### src/rtl/reg_file_16.sv
// reg_file_16: 16-entry register file with write-back scoreboard and two registered read ports.
// Latency: read data and busy flags appear 1 cycle after rd_en; busy_mask reflects state after each edge.
// Backpressure: none; every request is accepted each cycle, so decode stalls on busy_a/busy_b itself.
//
// Ports:
//   clock, reset          rising-edge clock, synchronous active-high reset
//   wr_en/wr_addr/wr_data write-back strobe, index (decoded one-hot) and data
//   claim_en/claim_addr   mark a register busy (result pending)
//   rd_en/rd_a_addr/rd_b_addr  read request for both ports
//   rd_a_data/rd_b_data   registered read data (write-through bypass)
//   busy_a/busy_b         registered busy flag aligned with read data
//   rd_valid              1-cycle pulse: rd_* / busy_* updated
//   busy_mask             registered scoreboard, bit i = register i busy
module reg_file_16 #(
  parameter int bits     = 16,
  parameter bit zero_reg = 1'b0
) (
  input  logic            clock,
  input  logic            reset,
  input  logic            wr_en,
  input  logic [3:0]      wr_addr,
  input  logic [bits-1:0] wr_data,
  input  logic            claim_en,
  input  logic [3:0]      claim_addr,
  input  logic            rd_en,
  input  logic [3:0]      rd_a_addr,
  input  logic [3:0]      rd_b_addr,
  output logic [bits-1:0] rd_a_data,
  output logic [bits-1:0] rd_b_data,
  output logic            busy_a,
  output logic            busy_b,
  output logic            rd_valid,
  output logic [15:0]     busy_mask
);

  logic [bits-1:0] regs_q [16];
  logic [bits-1:0] regs_d [16];
  logic [15:0]     busy_q, busy_d;
  logic [bits-1:0] rd_a_data_q, rd_a_data_d;
  logic [bits-1:0] rd_b_data_q, rd_b_data_d;
  logic            busy_a_q, busy_a_d;
  logic            busy_b_q, busy_b_d;
  logic            rd_valid_q, rd_valid_d;

  // One-hot write enables and claim (set) vector.
  logic [15:0]     we;
  logic [15:0]     set;

  always_comb begin
    we  = '0;
    set = '0;
    if (wr_en)    we[wr_addr]     = 1'b1;
    if (claim_en) set[claim_addr] = 1'b1;
    // Hard-wired zero register: r0 can never be written or claimed, so it
    // stays at its reset value of 0 and is never busy.
    if (zero_reg) begin
      we[0]  = 1'b0;
      set[0] = 1'b0;
    end

    // Set wins over clear: a same-cycle claim belongs to a newer producer.
    busy_d = set | (busy_q & ~we);

    for (int i = 0; i < 16; i++) begin
      regs_d[i] = we[i] ? wr_data : regs_q[i];
    end

    rd_a_data_d = rd_a_data_q;
    rd_b_data_d = rd_b_data_q;
    busy_a_d    = busy_a_q;
    busy_b_d    = busy_b_q;
    rd_valid_d  = rd_en;
    if (rd_en) begin
      // Bypass the write landing this cycle so the reader sees the new value,
      // and report the scoreboard as it will be after this edge.
      rd_a_data_d = we[rd_a_addr] ? wr_data : regs_q[rd_a_addr];
      rd_b_data_d = we[rd_b_addr] ? wr_data : regs_q[rd_b_addr];
      busy_a_d    = busy_d[rd_a_addr];
      busy_b_d    = busy_d[rd_b_addr];
    end
  end

  always_ff @(posedge clock) begin
    if (reset) begin
      for (int i = 0; i < 16; i++) begin
        regs_q[i] <= '0;
      end
      busy_q      <= '0;
      rd_a_data_q <= '0;
      rd_b_data_q <= '0;
      busy_a_q    <= 1'b0;
      busy_b_q    <= 1'b0;
      rd_valid_q  <= 1'b0;
    end else begin
      for (int i = 0; i < 16; i++) begin
        regs_q[i] <= regs_d[i];
      end
      busy_q      <= busy_d;
      rd_a_data_q <= rd_a_data_d;
      rd_b_data_q <= rd_b_data_d;
      busy_a_q    <= busy_a_d;
      busy_b_q    <= busy_b_d;
      rd_valid_q  <= rd_valid_d;
    end
  end

  assign rd_a_data = rd_a_data_q;
  assign rd_b_data = rd_b_data_q;
  assign busy_a    = busy_a_q;
  assign busy_b    = busy_b_q;
  assign rd_valid  = rd_valid_q;
  assign busy_mask = busy_q;

endmodule

### config.mk
export PLATFORM = ihp-sg13g2
export DESIGN_NAME = reg_file_16
export DESIGN_NICKNAME = d
export VERILOG_FILES = /design/src/rtl/reg_file_16.sv
export SDC_FILE = /design/constraint.sdc
export NUM_CORES = 1
export LEC_CHECK = 0
export BUFFER_PORTS_ARGS = -buffer_cell sg13g2_buf_2
export CORE_MARGIN = 20
export CORE_UTILIZATION = 57
export CTS_BUF_LIST = sg13g2_buf_4 sg13g2_buf_8
export CTS_CLUSTER_DIAMETER = 200
export DETAILED_ROUTE_END_ITERATION = 10
export GPL_ROUTABILITY_DRIVEN = 0
export PLACE_DENSITY = 0.84
export SLEW_MARGIN = 20
export SYNTH_ARGS = -nofsm -noshare
export SYNTH_HDL_FRONTEND = slang
export SYNTH_SLANG_ARGS = --single-unit
### constraint.sdc
create_clock -name clock -period 1.05 [get_ports clock]
set_input_delay 0 -clock clock [delete_from_list [all_inputs] [get_ports clock]]
set_output_delay 0 -clock clock [all_outputs]
set_load 0.005 [all_outputs]
==> results of run 1 <==
[logic make-up (layout without fill, tap and decap cells)]
family                 count (synthesis)  in the layout  synth area share
AND/OR/NAND/NOR                      683            683             0.156
multiplexers                         240            240             0.217
flip-flops                           307            307             0.458
other                                  1            307          0.000221
XOR/XNOR                               8              8           0.00353
buffers and inverters                217            574            0.0703
AO/OA/AOI/OAI                        332            332            0.0955
[worst register-to-register path: stages (launching register included)]
cell and delay (ns):
dfrbpq_2 0.20, mux4_1 0.21, mux2_2 0.16, mux2_1 0.13, mux2_1 0.14, nor2_2 0.09
nor2_2 0.05
[sequential cells by signal (all words and copies together), names as in the netlist]
register / cells
busy_a: 1
busy_b: 1
busy_mask: 16
rd_a_data: 16
rd_b_data: 16
rd_valid: 1
regs_q: 256
[Yosys cell counts]
cell type,number,share of area
or2_1,4,0.0011
nand2_2,1,0.00033
o21ai_1,40,0.011
inv_1,7,0.0012
and4_1,1,0.00044
mux4_1,139,0.16
mux2_1,101,0.056
and2_1,4,0.0011
xnor2_1,2,0.00088
nor3_1,4,0.0011
dfrbpq_1,307,0.46
buf_1,97,0.021
buf_16,2,0.0028
nor4_1,2,0.00066
buf_2,54,0.015
nand2b_1,11,0.0030
xor2_1,6,0.0026
a22oi_1,14,0.0046
or2_2,2,0.00066
and3_1,5,0.0019
nor2b_1,13,0.0036
nor2b_2,1,0.00039
inv_2,4,0.00088
a21oi_2,1,0.00044
nand3_1,7,0.0019
nand3b_1,4,0.0015
a21oi_1,259,0.071
tiehi,1,0.00022
nand4_1,2,0.00066
nand2_1,521,0.12
nor2_1,100,0.022
a221oi_1,18,0.0079
nand2b_2,1,0.00044
buf_8,21,0.015
buf_4,32,0.014
[path summary, 6_finish.rpt]
check	cells after the start	from	end	slack, ns
setup / recovery	6	regs_q[9][7]	rd_b_data[7]	-0.03
hold / removal	5	claim_addr[1]	busy_mask[2]	0.04
hold reg to reg	2	regs_q[9][12]	regs_q[9][12]	0.31
setup reg to reg	6	regs_q[9][7]	rd_b_data[7]	-0.03
[metrics by stage]
stage	cell area, um2	hold slack, ns
floorplan	35100	0.155
detailed placement	38100	0.229
finish	40000	0.0367
global placement	38100	0.225
global route	40000	0.0114
CTS	39600	-0.0233
[placed cells by master (no fill, tap or decap), types with 5 or more instances in the layout]
cell and count:
buf_8 118, and3_1 5, nor2_2 28, nor2b_1 13, mux4_1 139, nand2b_1 11
a21oi_1 259, a22oi_1 14, o21ai_1 40, buf_4 37, xor2_1 6, tiehi 307
nor2_1 72, nand2_1 521, a221oi_1 18, mux2_2 17, buf_1 229, inv_1 7
dlygate4sd3_1 20, dfrbpq_2 101, nand3_1 7, mux2_1 84, buf_2 155, dfrbpq_1 206
[area by class of cell]
| class | instances | area (um2) | share of cell area |
|---|---|---|---|
| Clock inverter | 1 | 10.9 | 0.000272 |
| Clock buffer | 49 | 1160 | 0.0289 |
| Timing Repair Buffer | 513 | 5700 | 0.142 |
| Inverter | 11 | 67.1 | 0.00168 |
| Tie cell | 307 | 2230 | 0.0556 |
| Sequential cell | 307 | 15200 | 0.380 |
| Multi-Input combinational cell | 1263 | 15700 | 0.391 |
[per-layer routing]
| layer | up-vias | global-route usage | part of all wire |
|---|---|---|---|
| Metal4 | 35 | 0.0116 | 0.097 |
| Metal5 | - | 0.00177 | 0.0060 |
| Metal2 | 7705 | 0.343 | 0.48 |
| Metal1 | 7622 | - | - |
| Metal3 | 1110 | 0.203 | 0.41 |
[power by group through the flow]
stage	Combinational (mW)	Clock, mW	Sequential, mW
global placement	2.29	0	16.3
CTS	2.40	6.40	16.2
detailed placement	2.34	0	16.3
finish	2.52	6.50	16.2
floorplan	1.60	0	16.3
global route	2.65	6.83	16.2
[what timing repair did]
item	4_1_cts	5_1_grt
gates resized for setup	36	112
hold buffers	19	1
setup buffers	0	18
pin swaps	1	17
setup endpoints to repair	16	39
endpoints found under the hold margin	65	2
==> impl_metrics.py, run 1 <==
metrics = {
    "outcome": {
        "status": "finished, violations left",
        "violations": "negative setup slack",
    },
    "global_routing": {
        "grt_max_degree": 9,
        "gr-total-overflow": 0,
        "grt_antenna_before_repair": 0,
        "grt_pass1_vias": 15600,
        "grt_usage": 0.136,
        "grt_pass1_wl_mm": 122,
    },
    "pwr": {
        "p_sw_mw": 4.36,
        "p_total_mw": 25.2,
        "p_leak_nw": 1310,
        "p_comb_frac": 0.100,
        "internal-power_mw": 20.8,
        "power_frac_clock": 0.258,
        "ir_drop_mv": 12.0,
        "swShare": 0.173,
        "power_frac_seq": 0.642,
        "p_per_area_mw_per_mm2": 629,
    },
    "route": {
        "dr_wl_metal3_mm": 34.6,
        "wl_metal2_mm": 40.3,
        "num_vias": 16500,
        "dr.pass1.iters": 5,
        "route.detailed.drc": 0,
        "wl_mm": 83.5,
        "wire_per_inst_um": 34.1,
        "ant_nets": 0,
        "vias_per_cell": 6.72,
        "dr.first_iter.drc_count": 1438,
        "metal4_length_mm": 8.08,
    },
    "layout": {
        "antenna_cells": 0,
        "fillers": 2279,
        "area_growth_pct": 21.8,
        "final_nets": 2488,
        "fin_cells": 2451,
        "layout-drive-gt1-share": 0.192,
        "fin_util": 0.713,
    },
    "die": {
        "tapCellCount": 0,
        "chipHeight_um": 280,
        "rows": 62,
        "io_pins": 88,
        "core_area_mm2": 0.0561,
        "die-width_um": 280,
        "die_area_mm2": 0.0785,
        "start_util": 0.586,
    },
    "clock_tree": {
        "cts_tree": "built",
        "clock_latency_ns": 0.30,
        "cts-root-buf": "buf_8",
        "clock-sinks": 307,
        "clockBufferDepth": 3,
        "cts_made_buffers": 48,
        "path_clk_slew_ns": 0.04,
        "cts.htree.levels": 3,
    },
    "placement": {
        "io_buffer_count": 87,
        "dpl.hpwl_mm": 64.5,
        "place_inst": 2363,
        "post-place-ws_ns": -0.261,
    },
    "critical_path": {
        "setup.worst_path.class": "reg -> reg",
        "cp_slowest_cell": "mux4_1",
        "start_kind": "flop",
        "path_max_fanout": 3,
        "path_delay_family": "multiplexers",
        "cp.buffers_inverters": 0,
        "critPathArrivalTime_ns": 1.26,
        "worst_path_largest_cell_delay_ns": 0.21,
        "crit_required_ns": 1.23,
        "cp-end-kind": "flop",
        "path_cells": "mux4_1, mux2_2, mux2_1, mux2_1, nor2_2, nor2_2",
    },
    "timing": {
        "min_period_ns": 1.08,
        "setup_viol": 8,
        "max_slew.worst_pin.slew_ns": 0.294,
        "skew_ns": 0.0105,
        "max_freq_mhz": 922,
        "rsz0062_at_grt": "true",
        "finalCritPeriodShare": 1.03,
        "setup_tns_ns": -0.101,
        "maxSlewHeadroom": 0.883,
        "drv_fanout": 0,
        "setup_ws_ns": -0.0345,
        "finalHoldViolCount": 0,
        "finalMaxSlewViolations": 0,
    },
    "flow_run": {
        "maxCapViolCount": 0,
    },
    "yosys": {
        "synth_warnings": 1,
        "yosysSeqAreaShare": 0.458,
        "syn_inst": 1788,
        "avgSynthCellArea_um2": 18.4,
        "syn_area_mm2": 0.0329,
        "synth-seq-cells": 307,
        "synth_cell_type_count": 35,
    },
    "hold_path": {
        "min_path_type": "in -> reg",
    },
}
No activity file was read; power rests on OpenSTA's default activity.
==> inputs of run 2 (changes only) <==
--- a/config.mk
+++ b/config.mk
@@ -6,6 +6,7 @@
 export NUM_CORES = 1
 export LEC_CHECK = 0
 export BUFFER_PORTS_ARGS = -buffer_cell sg13g2_buf_2
+export CORE_ASPECT_RATIO = 0.6
 export CORE_MARGIN = 20
 export CORE_UTILIZATION = 57
 export CTS_BUF_LIST = sg13g2_buf_4 sg13g2_buf_8
==> impl_metrics.py, run 2 (synthesis gave the netlist of run 1 again) <==
metrics = {
    "critical_path": {
        "path_delay_family": "multiplexers",
        "crit_required_ns": 1.24,
        "crit_top_cell": "mux2_1",
        "cp-end-kind": "flop",
        "path_max_fanout": 3,
        "path_cells": "buf_1, mux4_1, mux2_2, mux2_1, mux2_1, nor2_2, nor2_1",
        "worst_path_largest_cell_delay_ns": 0.24,
        "cp.buffers_inverters": 1,
        "setup.worst_path.class": "reg -> reg",
        "start_kind": "flop",
        "critPathArrivalTime_ns": 1.39,
        "cp_slowest_cell": "mux4_1",
    },
    "clock_tree": {
        "path_clk_slew_ns": 0.03,
        "cts_made_buffers": 48,
        "cts_tree": "built",
        "clockBufferDepth": 3,
        "clock-sinks": 307,
        "clock_latency_ns": 0.32,
        "cts.htree.levels": 3,
        "cts-root-buf": "buf_8",
    },
    "route": {
        "wl_mm": 97.3,
        "metal4_length_mm": 7.78,
        "ant_nets": 0,
        "vias_per_cell": 6.74,
        "num_vias": 17200,
        "wl_metal2_mm": 40.3,
        "dr.pass1.iters": 5,
        "dr_wl_metal3_mm": 47.7,
        "dr.first_iter.drc_count": 1373,
        "wire_per_inst_um": 38.1,
        "route.detailed.drc": 0,
    },
    "global_routing": {
        "grt_pass1_vias": 16700,
        "grt_pass1_wl_mm": 139,
        "grt_max_degree": 9,
        "gr-total-overflow": 0,
        "grt_antenna_before_repair": 0,
        "grt_usage": 0.156,
    },
    "timing": {
        "max_slew.worst_pin.slew_ns": 0.299,
        "drv_fanout": 0,
        "rsz0062_at_grt": "true",
        "setup_ws_ns": -0.143,
        "setup_viol": 20,
        "setup_tns_ns": -0.989,
        "finalHoldViolCount": 0,
        "maxSlewHeadroom": 0.881,
        "skew_ns": 0.0103,
        "min_period_ns": 1.19,
        "finalMaxSlewViolations": 0,
        "finalCritPeriodShare": 1.14,
        "max_freq_mhz": 838,
    },
    "layout": {
        "antenna_cells": 0,
        "top_register": "regs_q",
        "largest_reg_flops": 256,
        "final_common_cell": "nand2_1",
        "final_nets": 2590,
        "layout_common_cells": "nand2_1 (521), buf_1 (343), tiehi (307)",
        "area_growth_pct": 23.1,
        "layout-drive-gt1-share": 0.168,
    },
    "placement": {
        "io_buffer_count": 87,
        "post-place-ws_ns": -0.331,
        "dpl.hpwl_mm": 75.9,
    },
    "die": {
        "die_area_mm2": 0.0791,
        "io_pins": 88,
        "rows": 48,
        "core_area_mm2": 0.0562,
        "die-width_um": 350,
        "tapCellCount": 0,
        "chipHeight_um": 226,
        "start_util": 0.585,
    },
    "hold_path": {
        "min_path_type": "in -> reg",
    },
    "outcome": {
        "status": "finished, violations left",
        "violations": "negative setup slack",
    },
    "flow_run": {
        "maxCapViolCount": 0,
    },
    "pwr": {
        "p_leak_nw": 1260,
        "p_total_mw": 25.4,
        "ir_drop_mv": 15.3,
        "p_per_area_mw_per_mm2": 627,
    },
}
run 2: worst paths after layout:
check	end	cells past startpoint	slack [ns]	startpoint
setup / recovery	rd_b_data[1]	7	-0.14	regs_q[8][1]
hold / removal	rd_b_data[3]	4	0.03	wr_data[3]
setup reg to reg	rd_b_data[1]	7	-0.14	regs_q[8][1]
hold reg to reg	regs_q[7][14]	2	0.31	regs_q[7][14]
run 2: report_power, final:
part	internal (mW)	switching [mW]
clock	3.45	3.13
sequential	16.1	0.129
combinational	1.28	1.32
total	20.8	4.57
run 2: final cells by class:
type | instances | area, um2
fillers | 2348 | 15700
multi-input cells | 1263 | 15600
flip-flops and latches | 307 | 15200
repair buffers | 615 | 6200
tie cells | 307 | 2230
clock buffers | 49 | 1160
inverters | 11 | 67.1
clock inverters | 1 | 10.9
run 2: worst reg2reg max path: stages (launching register included):
cell and delay [ns]:
dfrbpq_2 0.20, buf_1 0.07, mux4_1 0.24, mux2_2 0.19
mux2_1 0.13, mux2_1 0.13, nor2_2 0.07, nor2_1 0.05
run 2: timing repair:
item	in CTS	in global routing
hold endpoints to repair	43	0
hold buffers	14	0
gates resized for setup	55	80
setup endpoints to repair	20	68
gates cloned	0	0
setup buffers	8	18
pin swaps	5	12
run 2: metrics by stage:
| stage | util | instance area [um2] | std cells | hold slack (ns) |
|---|---|---|---|---|
| after global placement | 0.687 | 38600 | 2469 | 0.217 |
| after floorplan | - | 35100 | 2094 | 0.155 |
| after detailed placement | 0.687 | 38600 | 2469 | 0.230 |
| after CTS | 0.714 | 40100 | 2535 | 0.00789 |
| final | 0.721 | 40500 | 2553 | 0.0342 |
| after global routing | 0.721 | 40500 | 2553 | 0.00357 |
run 2: metal layers:
layer / part of all wire / track usage
Metal5: 0.016 / 0.00673
Metal2: 0.41 / 0.331
Metal4: 0.080 / 0.00876
Metal3: 0.49 / 0.282
==> inputs of run 3 (changes only) <==
--- a/config.mk
+++ b/config.mk
@@ -8,12 +8,12 @@
 export BUFFER_PORTS_ARGS = -buffer_cell sg13g2_buf_2
 export CORE_ASPECT_RATIO = 0.6
 export CORE_MARGIN = 20
-export CORE_UTILIZATION = 57
+export CORE_UTILIZATION = 63
 export CTS_BUF_LIST = sg13g2_buf_4 sg13g2_buf_8
 export CTS_CLUSTER_DIAMETER = 200
 export DETAILED_ROUTE_END_ITERATION = 10
 export GPL_ROUTABILITY_DRIVEN = 0
-export PLACE_DENSITY = 0.84
+export PLACE_DENSITY = 0.88
 export SLEW_MARGIN = 20
 export SYNTH_ARGS = -nofsm -noshare
 export SYNTH_HDL_FRONTEND = slang
==> constraint.sdc (replaced) <==
create_clock -name clock -period 1.35 [get_ports clock]
set_input_delay 0 -clock clock [delete_from_list [all_inputs] [get_ports clock]]
set_output_delay 0 -clock clock [all_outputs]
set_load 0.005 [all_outputs]
==> impl_metrics.py, run 3 (synthesis gave the netlist of run 1 again) <==
metrics = {
    "outcome": {
        "status": "finished, final reports clean",
    },
    "route": {
        "wl_mm": 88.0,
        "metal4_length_mm": 6.59,
        "dr_wl_metal3_mm": 42.7,
        "wire_per_inst_um": 37.6,
        "wl_metal2_mm": 37.2,
        "ant_nets": 0,
        "route.detailed.drc": 0,
        "dr.pass1.iters": 5,
        "vias_per_cell": 6.93,
        "dr.first_iter.drc_count": 1323,
        "num_vias": 16200,
    },
    "layout": {
        "top_register": "regs_q",
        "final_common_cell": "nand2_1",
        "fin_cells": 2340,
        "layout_common_cells": "nand2_1 (521), dfrbpq_1 (307), tiehi (307)",
        "design_area_mm2": 0.0380,
        "largest_reg_flops": 256,
        "area_growth_pct": 15.7,
        "antenna_cells": 0,
        "final_nets": 2377,
        "layout-drive-gt1-share": 0.103,
    },
    "die": {
        "start_util": 0.641,
        "tapCellCount": 0,
        "chipHeight_um": 217,
        "die_area_mm2": 0.0727,
        "die-width_um": 335,
        "rows": 46,
        "io_pins": 88,
        "core_area_mm2": 0.0512,
    },
    "critical_path": {
        "path_cells": "mux4_1, mux2_1, mux2_1, mux2_1, nor2_1, nor2_1",
        "critPathArrivalTime_ns": 1.41,
        "start_kind": "flop",
        "worst_path_largest_cell_delay_ns": 0.23,
        "cp_slowest_cell": "dfrbpq_1",
        "path_max_fanout": 3,
        "crit_top_cell": "mux2_1",
        "cp-end-kind": "flop",
        "crit_required_ns": 1.54,
        "setup.worst_path.class": "reg -> reg",
    },
    "global_routing": {
        "grt_usage": 0.154,
        "grt_antenna_before_repair": 0,
        "grt_pass1_vias": 15800,
        "grt_max_degree": 9,
        "gr-total-overflow": 0,
        "grt_pass1_wl_mm": 127,
    },
    "timing": {
        "setup_viol": 0,
        "rsz0062_at_grt": "false",
        "max_freq_mhz": 820,
        "maxSlewHeadroom": 0.838,
        "drv_fanout": 0,
        "setup_tns_ns": 0,
        "finalHoldViolCount": 0,
        "skew_ns": 0.0176,
        "max_slew.worst_pin.slew_ns": 0.407,
        "min_period_ns": 1.22,
        "finalCritPeriodShare": 0.904,
        "finalMaxSlewViolations": 0,
    },
    "placement": {
        "place_inst": 2274,
        "io_buffer_count": 87,
        "dpl.hpwl_mm": 68.0,
        "place_area_mm2": 0.0366,
    },
    "hold_path": {
        "min_path_type": "in -> reg",
    },
    "clock_tree": {
        "clock_latency_ns": 0.31,
        "cts_tree": "built",
        "cts-root-buf": "buf_8",
        "cts.htree.levels": 3,
        "cts_made_buffers": 48,
        "path_clk_slew_ns": 0.04,
        "clockBufferDepth": 3,
        "cts_resized": 0,
        "clock-sinks": 307,
    },
    "pwr": {
        "p_sw_mw": 3.44,
        "swShare": 0.177,
        "ir_drop_mv": 10.0,
        "p_leak_nw": 1070,
        "p_comb_frac": 0.094,
        "internal-power_mw": 16.1,
        "power_frac_clock": 0.261,
        "power_frac_seq": 0.645,
        "p_per_area_mw_per_mm2": 513,
    },
    "flow_run": {
        "maxCapViolCount": 0,
    },
}
## run 3: changes by cell type in the layout (fill, tap and decap cells not counted), sizes merged
cell,delta
buf,-215
dlygate4sd3,+2
## run 3: worst paths after layout
kind | startpoint | slack (ns) | to | cells after the start
hold / removal | wr_data[14] | 0.03 | rd_b_data[14] | 4
setup reg to reg | regs_q[5][7] | 0.13 | rd_a_data[7] | 6
hold reg to reg | regs_q[15][7] | 0.32 | regs_q[15][7] | 2
setup / recovery | regs_q[5][7] | 0.13 | rd_a_data[7] | 6
## run 3: power by group through the flow
| stage | Combinational [mW] | Clock, mW | Sequential [mW] |
|---|---|---|---|
| 6_report | 1.84 | 5.09 | 12.6 |
| 5_1_grt | 1.91 | 5.36 | 12.6 |
| 4_1_cts | 1.76 | 5.01 | 12.6 |
| 3_5_place_dp | 1.72 | 0 | 12.7 |
| 3_3_place_gp | 1.68 | 0 | 12.7 |
| 2_1_floorplan | 1.25 | 0 | 12.7 |
## run 3: repair_timing
item | CTS | global route
hold endpoints to repair | 36 | 0
hold buffers | 16 | 0
setup buffers | 0 | 0
## run 3: through the flow
| stage | hold slack, ns | util | worst slack [ns] | total power, mW |
|---|---|---|---|---|
| 4_1_cts | 0.00484 | 0.742 | 0.156 | 19.3 |
| 2_1_floorplan | 0.155 | - | 0.290 | 13.9 |
| 6_report | 0.0301 | 0.742 | 0.130 | 19.5 |
| 5_1_grt | 0.00681 | 0.742 | 0.109 | 19.8 |
| 3_3_place_gp | 0.213 | 0.714 | 0.0589 | 14.4 |
| 3_5_place_dp | 0.211 | 0.714 | 0.0335 | 14.4 |
## run 3: final cells by class
type / instances / area (um2)
fill: 2058 / 13200
multi-input combinational: 1263 / 15500
timing repair buffer: 402 / 4010
clock buffer: 49 / 1160
sequential: 307 / 15000
clock inverter: 1 / 10.9
inverter: 11 / 67.1
tie: 307 / 2230
## run 3: worst max-delay path, delay by kind of cell (launching register included)
kind             cells  cell delay, ns
flip-flops           1            0.23
multiplexers         4            0.70
AND/OR/NAND/NOR      2            0.16
## run 3: routing by layer
layer / share of wire / vias to the layer above / global-route usage
Metal4: 0.075 / 81 / 0.00777
Metal5: 0.017 / - / 0.00698
Metal1: - / 7386 / -
Metal3: 0.49 / 1134 / 0.273
Metal2: 0.42 / 7622 / 0.333
